### src/rtl/axi4_lite_rd_demux.sv
// axi4_lite_rd_demux
// Routes AXI4-Lite read transactions from one upstream manager to N
// downstream read ports by address decode. Reads that decode to no port go
// to an internal error target that answers with DECERR and zero data.
// Responses are returned strictly in request order: a read to a different
// target waits until every outstanding response has come back.
//
// Ports
//   aclk, aresetn            clock, asynchronous active-low reset
//   s_araddr/arprot/arvalid  upstream read address channel (s_arready out)
//   s_rdata/rresp/rvalid     upstream read data channel (s_rready in)
//   m_araddr/arprot          downstream address, broadcast to every slice
//   m_arvalid/arready        downstream address handshake, one bit per port
//   m_rdata/rresp/rvalid     downstream read data, slice j belongs to port j
//   m_rready                 downstream read ready, one bit per port
//
// Handshakes: every channel transfers on a rising aclk edge where valid and
// ready are both high; a raised valid holds, with stable payload, until that
// transfer happens.
module axi4_lite_rd_demux #(
  parameter int N       = 2,
  parameter int A       = 32,
  parameter int DW      = 32,
  parameter int MAX_OUT = 4,
  parameter logic [N-1:0][A-1:0] BASE = '0,
  parameter logic [N-1:0][A-1:0] MASK = '0
) (
  input  logic            aclk,
  input  logic            aresetn,
  input  logic [A-1:0]    s_araddr,
  input  logic [2:0]      s_arprot,
  input  logic            s_arvalid,
  output logic            s_arready,
  output logic [DW-1:0]   s_rdata,
  output logic [1:0]      s_rresp,
  output logic            s_rvalid,
  input  logic            s_rready,
  output logic [N*A-1:0]  m_araddr,
  output logic [N*3-1:0]  m_arprot,
  output logic [N-1:0]    m_arvalid,
  input  logic [N-1:0]    m_arready,
  input  logic [N*DW-1:0] m_rdata,
  input  logic [N*2-1:0]  m_rresp,
  input  logic [N-1:0]    m_rvalid,
  output logic [N-1:0]    m_rready
);

  localparam int TW = $clog2(N + 1);
  localparam int CW = $clog2(MAX_OUT + 1);
  localparam logic [TW-1:0] TGT_E   = TW'(N);
  localparam logic [CW-1:0] CNT_MAX = CW'(MAX_OUT);

  // run is low during reset and rises on the first aclk edge after release,
  // so the upstream channel opens cleanly in step with the clock.
  logic          run;
  logic          ar_full;
  logic [A-1:0]  ar_addr;
  logic [2:0]    ar_prot;
  logic [TW-1:0] ar_tgt;
  logic [TW-1:0] cur;
  logic [CW-1:0] count;

  logic [TW-1:0] dec_tgt;
  logic          tgt_ready;
  logic          issue;
  logic          ar_fire;
  logic          r_fire;

  // Address decode: walk from the highest port down so the lowest match wins.
  always_comb begin
    dec_tgt = TGT_E;
    for (int j = N - 1; j >= 0; j--) begin
      if ((s_araddr & MASK[j]) == (BASE[j] & MASK[j])) dec_tgt = TW'(j);
    end
  end

  // The error target accepts its address unconditionally.
  always_comb begin
    tgt_ready = (ar_tgt == TGT_E);
    for (int j = 0; j < N; j++) begin
      if (ar_tgt == TW'(j)) tgt_ready = m_arready[j];
    end
  end

  // A held address may only issue to the target that already owns the
  // outstanding responses, or to anyone once nothing is outstanding.
  assign issue     = ar_full & (count < CNT_MAX) & ((count == '0) | (ar_tgt == cur));
  assign ar_fire   = issue & tgt_ready;
  assign s_arready = run & (~ar_full | ar_fire);
  assign r_fire    = s_rvalid & s_rready;

  always_comb begin
    m_arvalid = '0;
    for (int j = 0; j < N; j++) begin
      m_arvalid[j] = issue & (ar_tgt == TW'(j));
    end
    m_araddr = {N{ar_addr}};
    m_arprot = {N{ar_prot}};
  end

  // Response path follows cur, which is frozen while count != 0, so the
  // upstream response cannot change under a stalled s_rready.
  always_comb begin
    s_rvalid = 1'b0;
    s_rdata  = '0;
    s_rresp  = '0;
    m_rready = '0;
    if (run) begin
      if (cur == TGT_E) begin
        s_rvalid = (count != '0);
        if (count != '0) s_rresp = 2'b11;
      end else begin
        for (int j = 0; j < N; j++) begin
          if (cur == TW'(j)) begin
            s_rvalid    = m_rvalid[j] & (count != '0);
            s_rdata     = m_rdata[j*DW +: DW];
            s_rresp     = m_rresp[j*2 +: 2];
            m_rready[j] = s_rready;
          end
        end
      end
    end
  end

  always_ff @(posedge aclk or negedge aresetn) begin
    if (!aresetn) begin
      run     <= 1'b0;
      ar_full <= 1'b0;
      ar_addr <= '0;
      ar_prot <= '0;
      ar_tgt  <= '0;
      cur     <= '0;
      count   <= '0;
    end else begin
      run <= 1'b1;
      if (s_arvalid && s_arready) begin
        ar_full <= 1'b1;
        ar_addr <= s_araddr;
        ar_prot <= s_arprot;
        ar_tgt  <= dec_tgt;
      end else if (ar_fire) begin
        ar_full <= 1'b0;
      end
      if (ar_fire) cur <= ar_tgt;
      case ({ar_fire, r_fire})
        2'b10:   count <= count + CW'(1);
        2'b01:   count <= count - CW'(1);
        default: count <= count;
      endcase
    end
  end

endmodule

### config.mk
export PLATFORM = ihp-sg13g2
export DESIGN_NAME = axi4_lite_rd_demux
export DESIGN_NICKNAME = d
export VERILOG_FILES = /design/src/rtl/axi4_lite_rd_demux.sv
export SDC_FILE = /design/constraint.sdc
export NUM_CORES = 1
export LEC_CHECK = 0
export BUFFER_PORTS_ARGS = -buffer_cell sg13g2_buf_2
export CORE_MARGIN = 30
export CORE_UTILIZATION = 35
export CTS_BUF_LIST = sg13g2_buf_16
export CTS_CLUSTER_SIZE = 8
export DETAILED_ROUTE_END_ITERATION = 10
export PLACE_DENSITY = 0.88
export SYNTH_ARGS = -nofsm -noshare
export SYNTH_HDL_FRONTEND = slang
export SYNTH_SLANG_ARGS = --single-unit
### constraint.sdc
create_clock -name aclk -period 0.9 [get_ports aclk]
set_clock_uncertainty 0.1 [all_clocks]
set_input_delay 0.045 -clock aclk [delete_from_list [all_inputs] [get_ports aclk]]
set_output_delay 0.045 -clock aclk [all_outputs]
set_load 0.01 [all_outputs]
# --- After elaboration in Yosys (flattened, before gate mapping) ---
# Cells that the tools add are included.
op_classes:
  addsub: 2
  magnitude_cmp: 1
  n_eq_ne: 2
  mux: 7
  n_bitwise: 7
  reduce_logical: 4
op_table:
  columns: ["operator", "n"]
  rows:
  - ["32-bit two-way mux", 1]
  - ["3-bit one-hot mux with 2 select lines", 1]
  - ["1-bit bitwise AND", 5]
  - ["1-bit two-way mux", 4]
  - ["2-bit nonzero test", 2]
  - ["3-bit by 1-bit adder with 3-bit output, second input constant", 1]
  - ["3-bit < comparator, second input constant", 1]
  - ["3-bit nonzero test", 1]
  - ["3-bit by 1-bit subtractor with 3-bit output, second input constant", 1]
  - ["2-bit by 1-bit equality test with 1-bit output, second input constant", 1]
  - ["2-bit equality test, second input constant", 1]
  - ["2-bit two-way mux", 1]
  - ["1-bit logical AND", 1]
  - ["1-bit inverter", 1]
  - ["1-bit OR", 1]
word_totals:
  reg_bits: 40
  inputBits: 111
  elab_cells: 28

# --- Logic depth before layout (Yosys ltp) ---
# Gate-level depths: netlist of the first run.
depth:
  ltp_word: 7
  depth_mapped: 6
  ltp_nobuf: 4

# --- Least setup slack after synthesis of the first run ---
# Ideal clock, no wire load.
synth_timing:
  path_kind: "register -> register"
  from: "reg count[2]"
  to: "reg ar_addr[10]"
  arrival_ps: 785
  setup_slack_ps: -103
  path_stages_with_launch: 6
  n_path_buf: 2
  synth_period_minus_slack_ps: 1003
  cell_sequence: "dfrbpq_1 -> o21ai_1 -> nand3_1 -> buf_4 -> buf_16 -> mux2_1"
synth_via:
  elab_chain_cells: 6
synth_rtl:
  columns: ["element", "line", "text"]
  rows:
  - ["start: declaration", "61", "logic [CW-1:0] count;"]
  - ["start signal: assignment", "146", "2'b10: count <= count + CW'(1);"]
  - ["start signal: assignment", "147", "2'b01: count <= count - CW'(1);"]
  - ["start signal: assignment", "148", "default: count <= count;"]
  - ["3-bit < comparator", "87", "assign issue = ar_full & (count < CNT_MAX) & ((count == '0) | (ar_tgt == cur));"]
  - ["1-bit bitwise AND", "87", null]
  - ["1-bit bitwise AND", "88", "assign ar_fire = issue & tgt_ready;"]
  - ["1-bit OR", "89", "assign s_arready = run & (~ar_full | ar_fire);"]
  - ["1-bit bitwise AND", "89", null]
  - ["1-bit logical AND", "136", "if (s_arvalid && s_arready) begin"]
  - ["end signal: assignment", "138", "ar_addr <= s_araddr;"]
  - ["end: declaration", "57", "logic [A-1:0] ar_addr;"]
# No other way between the ends.
# A chain may end at the register's enable or synchronous reset.

# --- Worst setup path after layout of the first run ---
layout_timing:
  from: "reg count[2]"
  to: "reg ar_addr[27]"
# The elaborated chain is that of the path after synthesis.

==> results of run 1 <==
-- area by class of cell --
type	instances	area, sq um	area share [%]
clock inverter	7	38.1	0.597
inverter	2	12.7	0.199
timing repair buffer	254	2750	43.2
multi-input combinational	91	1180	18.5
clock buffer	9	408	6.40
sequential	40	1960	30.8
tie	3	21.8	0.341
-- stage by stage --
step                      instances  cell area [sq um]  worst slack (ps)  hold slack, ps  power [mW]
after floorplan                 182               3630             -90.3            42.0        5.32
after global placement          351               5160             -64.5             137        6.70
after detailed placement        352               5170              -114             140        6.80
after CTS                       403               6310              -123            32.3        8.99
after global routing            406               6380              -196            37.3        9.38
final                           406               6380              -119            45.0        8.98
-- logic make-up after synthesis --
logic type                Yosys count
AOI/OAI and AO/OA                   3
xor gates and xnor gates            3
buffers and inverters              48
DFF                                40
muxes                              36
other                               2
and+or+nand+nor                    49
-- Yosys cell counts --
| library cell | instances |
|---|---|
| buf_1 | 42 |
| dfrbpq_1 | 40 |
| and2_1 | 37 |
| mux2_1 | 36 |
| buf_16 | 3 |
| nand2_1 | 3 |
| o21ai_1 | 3 |
| nand3_1 | 2 |
| nor2_1 | 2 |
| xnor2_1 | 2 |
| and4_1 | 1 |
| buf_4 | 1 |
| inv_1 | 1 |
| inv_2 | 1 |
| nand3b_1 | 1 |
| nor2b_1 | 1 |
| nor3_1 | 1 |
| or2_1 | 1 |
| tiehi | 1 |
| tielo | 1 |
| xor2_1 | 1 |
-- path summary, 6_finish.rpt --
check                       startpoint           to  slack, ps  cells past startpoint
max in group asynchronous      aresetn  ar_addr[28]        440                      3
min reg2reg                 ar_prot[2]   ar_prot[2]        230                      1
max reg2reg                   count[2]  ar_addr[27]       -120                      5
min in group aclk          m_rvalid[0]     count[0]        190                      5
min                            aresetn  ar_addr[31]         50                      2
max                           count[2]  ar_addr[27]       -120                      5
-- routing by layer --
metal / global-route usage, % / wire length [um]
Metal5: 0 / 0
Metal4: 0 / 168
Metal3: 12.7 / 7090
Metal2: 15.3 / 6820
-- power groups by stage --
stage | registers (mW) | logic [mW] | clock network, mW
2_1_floorplan | 4.05 | 1.27 | 0
3_3_place_gp | 3.97 | 2.73 | 0
3_5_place_dp | 3.98 | 2.82 | 0
4_1_cts | 3.99 | 2.93 | 2.07
5_1_grt | 4.07 | 3.17 | 2.15
6_report | 3.98 | 2.95 | 2.05
-- repair_timing --
action                                  in CTS  in global routing
hold endpoints to repair                    35                  0
resized for setup                           16                  8
hold buffers                                35                  0
endpoints found under the setup margin      71                 66
pin swaps                                    2                  4
setup buffers                                1                  4
-- sequential cells by signal, indices dropped and copies added, names as in the netlist --
register and cells:
ar_addr 32, count 3, ar_prot 3, run 1
ar_full 1
-- worst register-to-register path, delay by kind of cell, from the launching register on --
| kind | cells | stage delay [ps] |
|---|---|---|
| flops | 1 | 180 |
| mux | 1 | 140 |
| simple gates | 1 | 110 |
| compound gates | 1 | 120 |
| buf+inv | 2 | 240 |
==> impl_results.md, run 1 <==
- CTS Buffer Depth: 2
- Vias per inst: ~4.7
- Max-slew headroom: between 90% and 100%
- Gr ovfl total: 0
- Clk pin slew, worst setup/hold paths: approximately 20 ps
- Die Wd: ~160 um
- Hpwl dp: roughly 11000 um
- DRC: 0
- Largest area contributor in the netlist: dfrbpq_1
- Syn Std Cell Area: 0.00361 sq mm
- CTS Root Cell: buf_16
- TritonRoute pass-1 iters: 4
- Setup ws final: -119 ps
- Util after Layout: between 60% and 70%
- Placeable Area: about 0.010 sq mm
- Status: finished with violations
- Sequential area share after synthesis: roughly 54%
- Synth top area share: approximately 54%
- Area share of xor/xnor cells in the synthesized design: 1.21%
- TNS Setup: -3630 ps
- Most frequent cells in the layout: 188 x buf_2, 38 x dfrbpq_1, 37 x and2_1, 36 x mux2_1, 35 x dlygate4sd3_1
- Fmax: 982 MHz
- Vias: 1922
- Crit path kind: register to register
- #FFs+latches synth: 40
- Worst-margin pin slew: roughly 130 ps
- TritonCTS Buffers: 9
- Sink Count: 40
- # setup viols final: a little over 40
- DRT iter0 DRCs: approximately 120
- Final ANT Viol Nets: 0
- Worst VDD drop: approximately 16000 uV
- P_sw: about 2.3 mW
- Largest family of logic cells by synthesized area: multiplexers
- Worst-path fanout max: 8
- RSZ-0062 raised after global routing: true
- Arrival @ worst endpoint: roughly 960 ps
- Fin crit share: 113%
- CTS tree: built
- Total GRT Usage: 6.93%
- CP endpoint kind: register
- Seq pwr share: roughly 44%
- Antenna violations before repair: 0
- Area delta synth->final: 76.6%
- Internal power: 6.68 mW
- Initial Utilization: 36.3%
- Slowest-stage cell, CP: dfrbpq_2
- CP max stage delay: between 150 and 200 ps
- Max Cap Violations: 0
- Routability cong.: about 0.65
- Violations in the final reports: setup timing
- Post-synthesis compound-gate area fraction: less than 1%
- Min-delay worst type: input pin to async pin
- Critical Path, Cell by Cell: o21ai_1 > nand3_1 > buf_4 > buf_8 > mux2_1
- Crit start category: register
- Die area: between 0.02 and 0.03 sq mm
- Max-slew violations: 0
- Tap Count: 0
- Boundary pin count: between 200 and 250
- Pin count of the biggest net entering global routing: 9
- Gate power share: approximately 33%
- H-tree Lvls: 3
- Largest cells by area after synthesis: dfrbpq_1 54%, mux2_1 18%, and2_1 9.3%
- Final WL: between 10000 and 15000 um
- Simple-gate share of the synthesized area: about an eighth
- Most common cell after layout, fill and taps aside: buf_2
- Leak: 301 nW
- Worst path required time: 840 ps
- Worst-Skew Late Latency: approximately 160 ps
- Die height: about 160 um
- CP bufs+invs: 2
- Ys Warns: 1
- Mux share of post-synthesis cell area: a little under a fifth
- Share of cells above drive strength 1: a little over half
- First-pass GRT wire length: 18600 um
- Number of max-fanout violations in the final report: 0
- Port bufs: roughly 180
- Final nets: slightly above 500
- Power Density: between 1000 and 1500 mW/mm^2
- Gate Count Post-Synth: about 180
- Sw frac: about a quarter
- Antenna Cells: 0
- Syn Area/Cell: 19.9 sq um
- Final Hold Fails: 0
- Synth unique cells: 21
- # fillers: 443
- Row count: 26
- Vias in the first global route: 2037
- DR WL/cell: 34.7 um
- Family with the most delay on the worst path: buffers and inverters
- Power share of the clock group: 22.8%
- Min Tclk post-route: approximately 1000 ps
Note: power is estimated with default switching activity, not from simulation.
==> run 2: changes to the inputs <==
- CTS_BUF_LIST: sg13g2_buf_16 -> sg13g2_buf_2
==> run 2 against run 1 <==
  * The run still ends with setup timing unresolved
  * Critical path depth grew 1
  * Sequential share of layout area grew 0.18 points
  * Count of clock-buffer cells in the layout grew 7
  * Total power shrank 14%
  * Non-clock buffer count grew 5
  * Die area is the same
  * First-iteration DRC count grew 11%
  * Final cell count grew 1.2%
  * Sequential power is essentially flat
  * Hold slack gained 35 ps
  * Routed wire length shrank 2.4%
  * Global-route usage shrank 0.057 points
  * Critical path type unchanged
==> impl_results.md, run 2 (synthesized netlist as in run 1, its figures left out) <==
- Status: finished with violations
- Violations in the final reports: setup timing
- Tap Count: 0 (unchanged)
- # fillers: 462 (+4.3%)
- Total GRT Usage: 6.88% (-0.057 points)
- Boundary pin count: 221 (unchanged)
- Gate power share: 39.7% (+6.9 points)
- Most common cell after layout, fill and taps aside: buf_2
- Die height: 162 um (unchanged)
- # setup viols final: 77 (+88%)
- Share of cells above drive strength 1: 55.7% (+2.3 points)
- Area delta synth->final: 75.6%
- Dpl cell area: 0.00517 sq mm (unchanged)
- Hpwl dp: 11200 um (unchanged)
- Crit path kind: register to register
- Power Density: 1220 mW/mm^2 (-13%)
- Family with the most delay on the worst path: simple AND/OR/NAND/NOR gates
- First-pass GRT wire length: 18500 um (-0.50%)
- Final ANT Viol Nets: 0 (unchanged)
- Antenna Cells: 0 (unchanged)
- Hold Startpoint: s_rready
- Leak: 297 nW (-1.4%)
- Setup crit start: count[2]
- Min Tclk post-route: 1040 ps (+26.3 ps)
- CP endpoint kind: register
- Worst VDD drop: 14200 uV (-9.3%)
- CTS Buffer Depth: 2 (unchanged)
- Most frequent cells in the layout: 203 x buf_2, 38 x dfrbpq_1, 37 x and2_1, 36 x mux2_1, 36 x dlygate4sd3_1
- Hold path cells: 5
- Critical Path, Cell by Cell: buf_4 > buf_8 > nand3b_1 > and2_1 > mux2_1 > xor2_1
- TritonRoute pass-1 iters: 4 (unchanged)
- Power share of the clock group: 9.3% (-14 points)
- Setup ws final: -145 ps (-26.3 ps)
- Vias in the first global route: 2055 (+0.88%)
- DP Cell Count: 352 (unchanged)
- Worst path required time: 930 ps (+90 ps)
- Min-delay worst type: input pin to register
- Capture point of the worst reg-to-reg path: count[1]
- Port bufs: 182 (unchanged)
- Die Wd: 162 um (unchanged)
- Internal power: 5.64 mW (-16%)
- Vias: 1935 (+0.68%)
- Max-slew headroom: 94.8% (about the same)
- Worst-path fanout max: 3 (-5)
- H-tree Lvls: 3 (unchanged)
- Fmax: 957 MHz (-2.5%)
- Seq pwr share: 51.1% (+6.8 points)
- Max-slew violations: 0 (unchanged)
- Die area: 0.0261 sq mm (unchanged)
- Initial Utilization: 36.3% (unchanged)
- DRC: 0 (unchanged)
- TritonCTS Buffers: 9 (unchanged)
- Row count: 26 (unchanged)
- P_sw: 2.11 mW (-8.3%)
- DRT iter0 DRCs: 137 (+11%)
- Vias per inst: 4.71 (-0.55%)
- CP max stage delay: 190 ps (about the same)
- Clk pin slew, worst setup/hold paths: 50 ps (+30 ps)
- Max reg flops: 32 (unchanged)
- Final Hold Fails: 0 (unchanged)
- Sw frac: 27.2% (+1.6 points)
- R2r setup slk: -140 ps (-30 ps)
- Crit start category: register
- CTS Root Cell: buf_2
- Worst-Skew Late Latency: 240 ps (+80 ps)
- Crit Reg-Reg Startpoint: count[2]
- Worst r2r path cells: 6 (+1)
- Fin crit share: 116% (+2.9 points)
- Slowest-stage cell, CP: dfrbpq_2
- Reg with most FFs: ar_addr
- CTS tree: built
- Place WS: -114 ps (unchanged)
- Final std cells w/o fill: 411 (+1.2%)
- Largest registers: ar_addr (32), ar_prot (3), count (3)
- Max Cap Violations: 0 (unchanged)
- Pin count of the biggest net entering global routing: 9 (unchanged)
- Number of max-fanout violations in the final report: 0 (unchanged)
- CP bufs+invs: 2 (unchanged)
- Gr ovfl total: 0 (unchanged)
- Worst-margin pin slew: 130 ps (+1.21 ps)
- DR WL/cell: 33.4 um (-3.5%)
- Sink Count: 40 (unchanged)
- Final nets: 517 (+0.98%)
- Routability cong.: 0.647 (unchanged)
- Worst hold endpoint: count[0]
- RSZ-0062 raised after global routing: true
- Placeable Area: 0.00995 sq mm (unchanged)
- Final WL: 13700 um (-2.4%)
- Antenna violations before repair: 0 (unchanged)
- Design area: 0.00634 sq mm (-0.57%)
- Arrival @ worst endpoint: 1070 ps (+110 ps)
run 2: cell types whose count changed in the layout (fill, tap and decap cells not counted), sizes merged:
cell         change
buf             +11
dlygate4sd3      +1
inv              -7
run 2: power by group through the flow:
stage	Combinational [mW]	Sequential (mW)	Clock, mW
finish	3.08	3.96	0.719
global route	3.30	4.04	0.811
CTS	3.08	3.96	0.742
detailed placement	2.82	3.98	0
global placement	2.73	3.97	0
floorplan	1.27	4.05	0
run 2: worst max-delay path by stage:
| stage | to | depth (start not counted) |
|---|---|---|
| 5_1_grt | ar_addr[8] | 5 |
| 6_report | count[1] | 6 |
| 4_1_cts | s_rdata[25] | 6 |
| 3_5_place_dp | ar_addr[27] | 5 |
| 2_1_floorplan | ar_addr[10] | 5 |
| 3_3_place_gp | ar_addr[29] | 5 |
run 2: area by class of cell:
| type | instances | area (sq um) | area share (%) |
|---|---|---|---|
| repair buffers | 259 | 3010 | 47.5 |
| clock buffers | 16 | 145 | 2.29 |
| tie cells | 3 | 21.8 | 0.343 |
| multi-input cells | 91 | 1190 | 18.7 |
| flip-flops and latches | 40 | 1960 | 31.0 |
| inverters | 2 | 12.7 | 0.200 |
run 2: what timing repair did:
| action | in CTS | in global routing |
|---|---|---|
| resized for setup | 30 | 5 |
| gates cloned | 0 | 0 |
| endpoints found under the hold margin | 43 | 0 |
| hold buffers | 36 | 0 |
| pin swaps | 5 | 1 |
| endpoints found under the setup margin | 76 | 77 |
| setup buffers | 6 | 1 |
run 2: metal layers:
| metal | wire (um) | global-route usage [%] |
|---|---|---|
| Metal3 | 7030 | 12.5 |
| Metal5 | 0 | 0 |
| Metal2 | 6630 | 15.2 |
| Metal4 | 82 | 0 |
run 2: per-stage QoR:
stage	setup TNS, ps	util [%]	total power [mW]	hold WS (ps)
floorplan	-2720	-	5.32	42.0
detailed placement	-3720	51.9	6.80	140
CTS	-8900	63.1	7.79	69.0
global route	-13400	63.7	8.15	79.4
finish	-7420	63.7	7.75	79.9
global placement	-2120	51.9	6.70	137
run 2: worst reg2reg max path: stages, from the launching register on:
cell      delay (ps)
dfrbpq_2         190
buf_4             80
buf_8             70
nand3b_1         150
and2_1           110
mux2_1           120
xor2_1           100
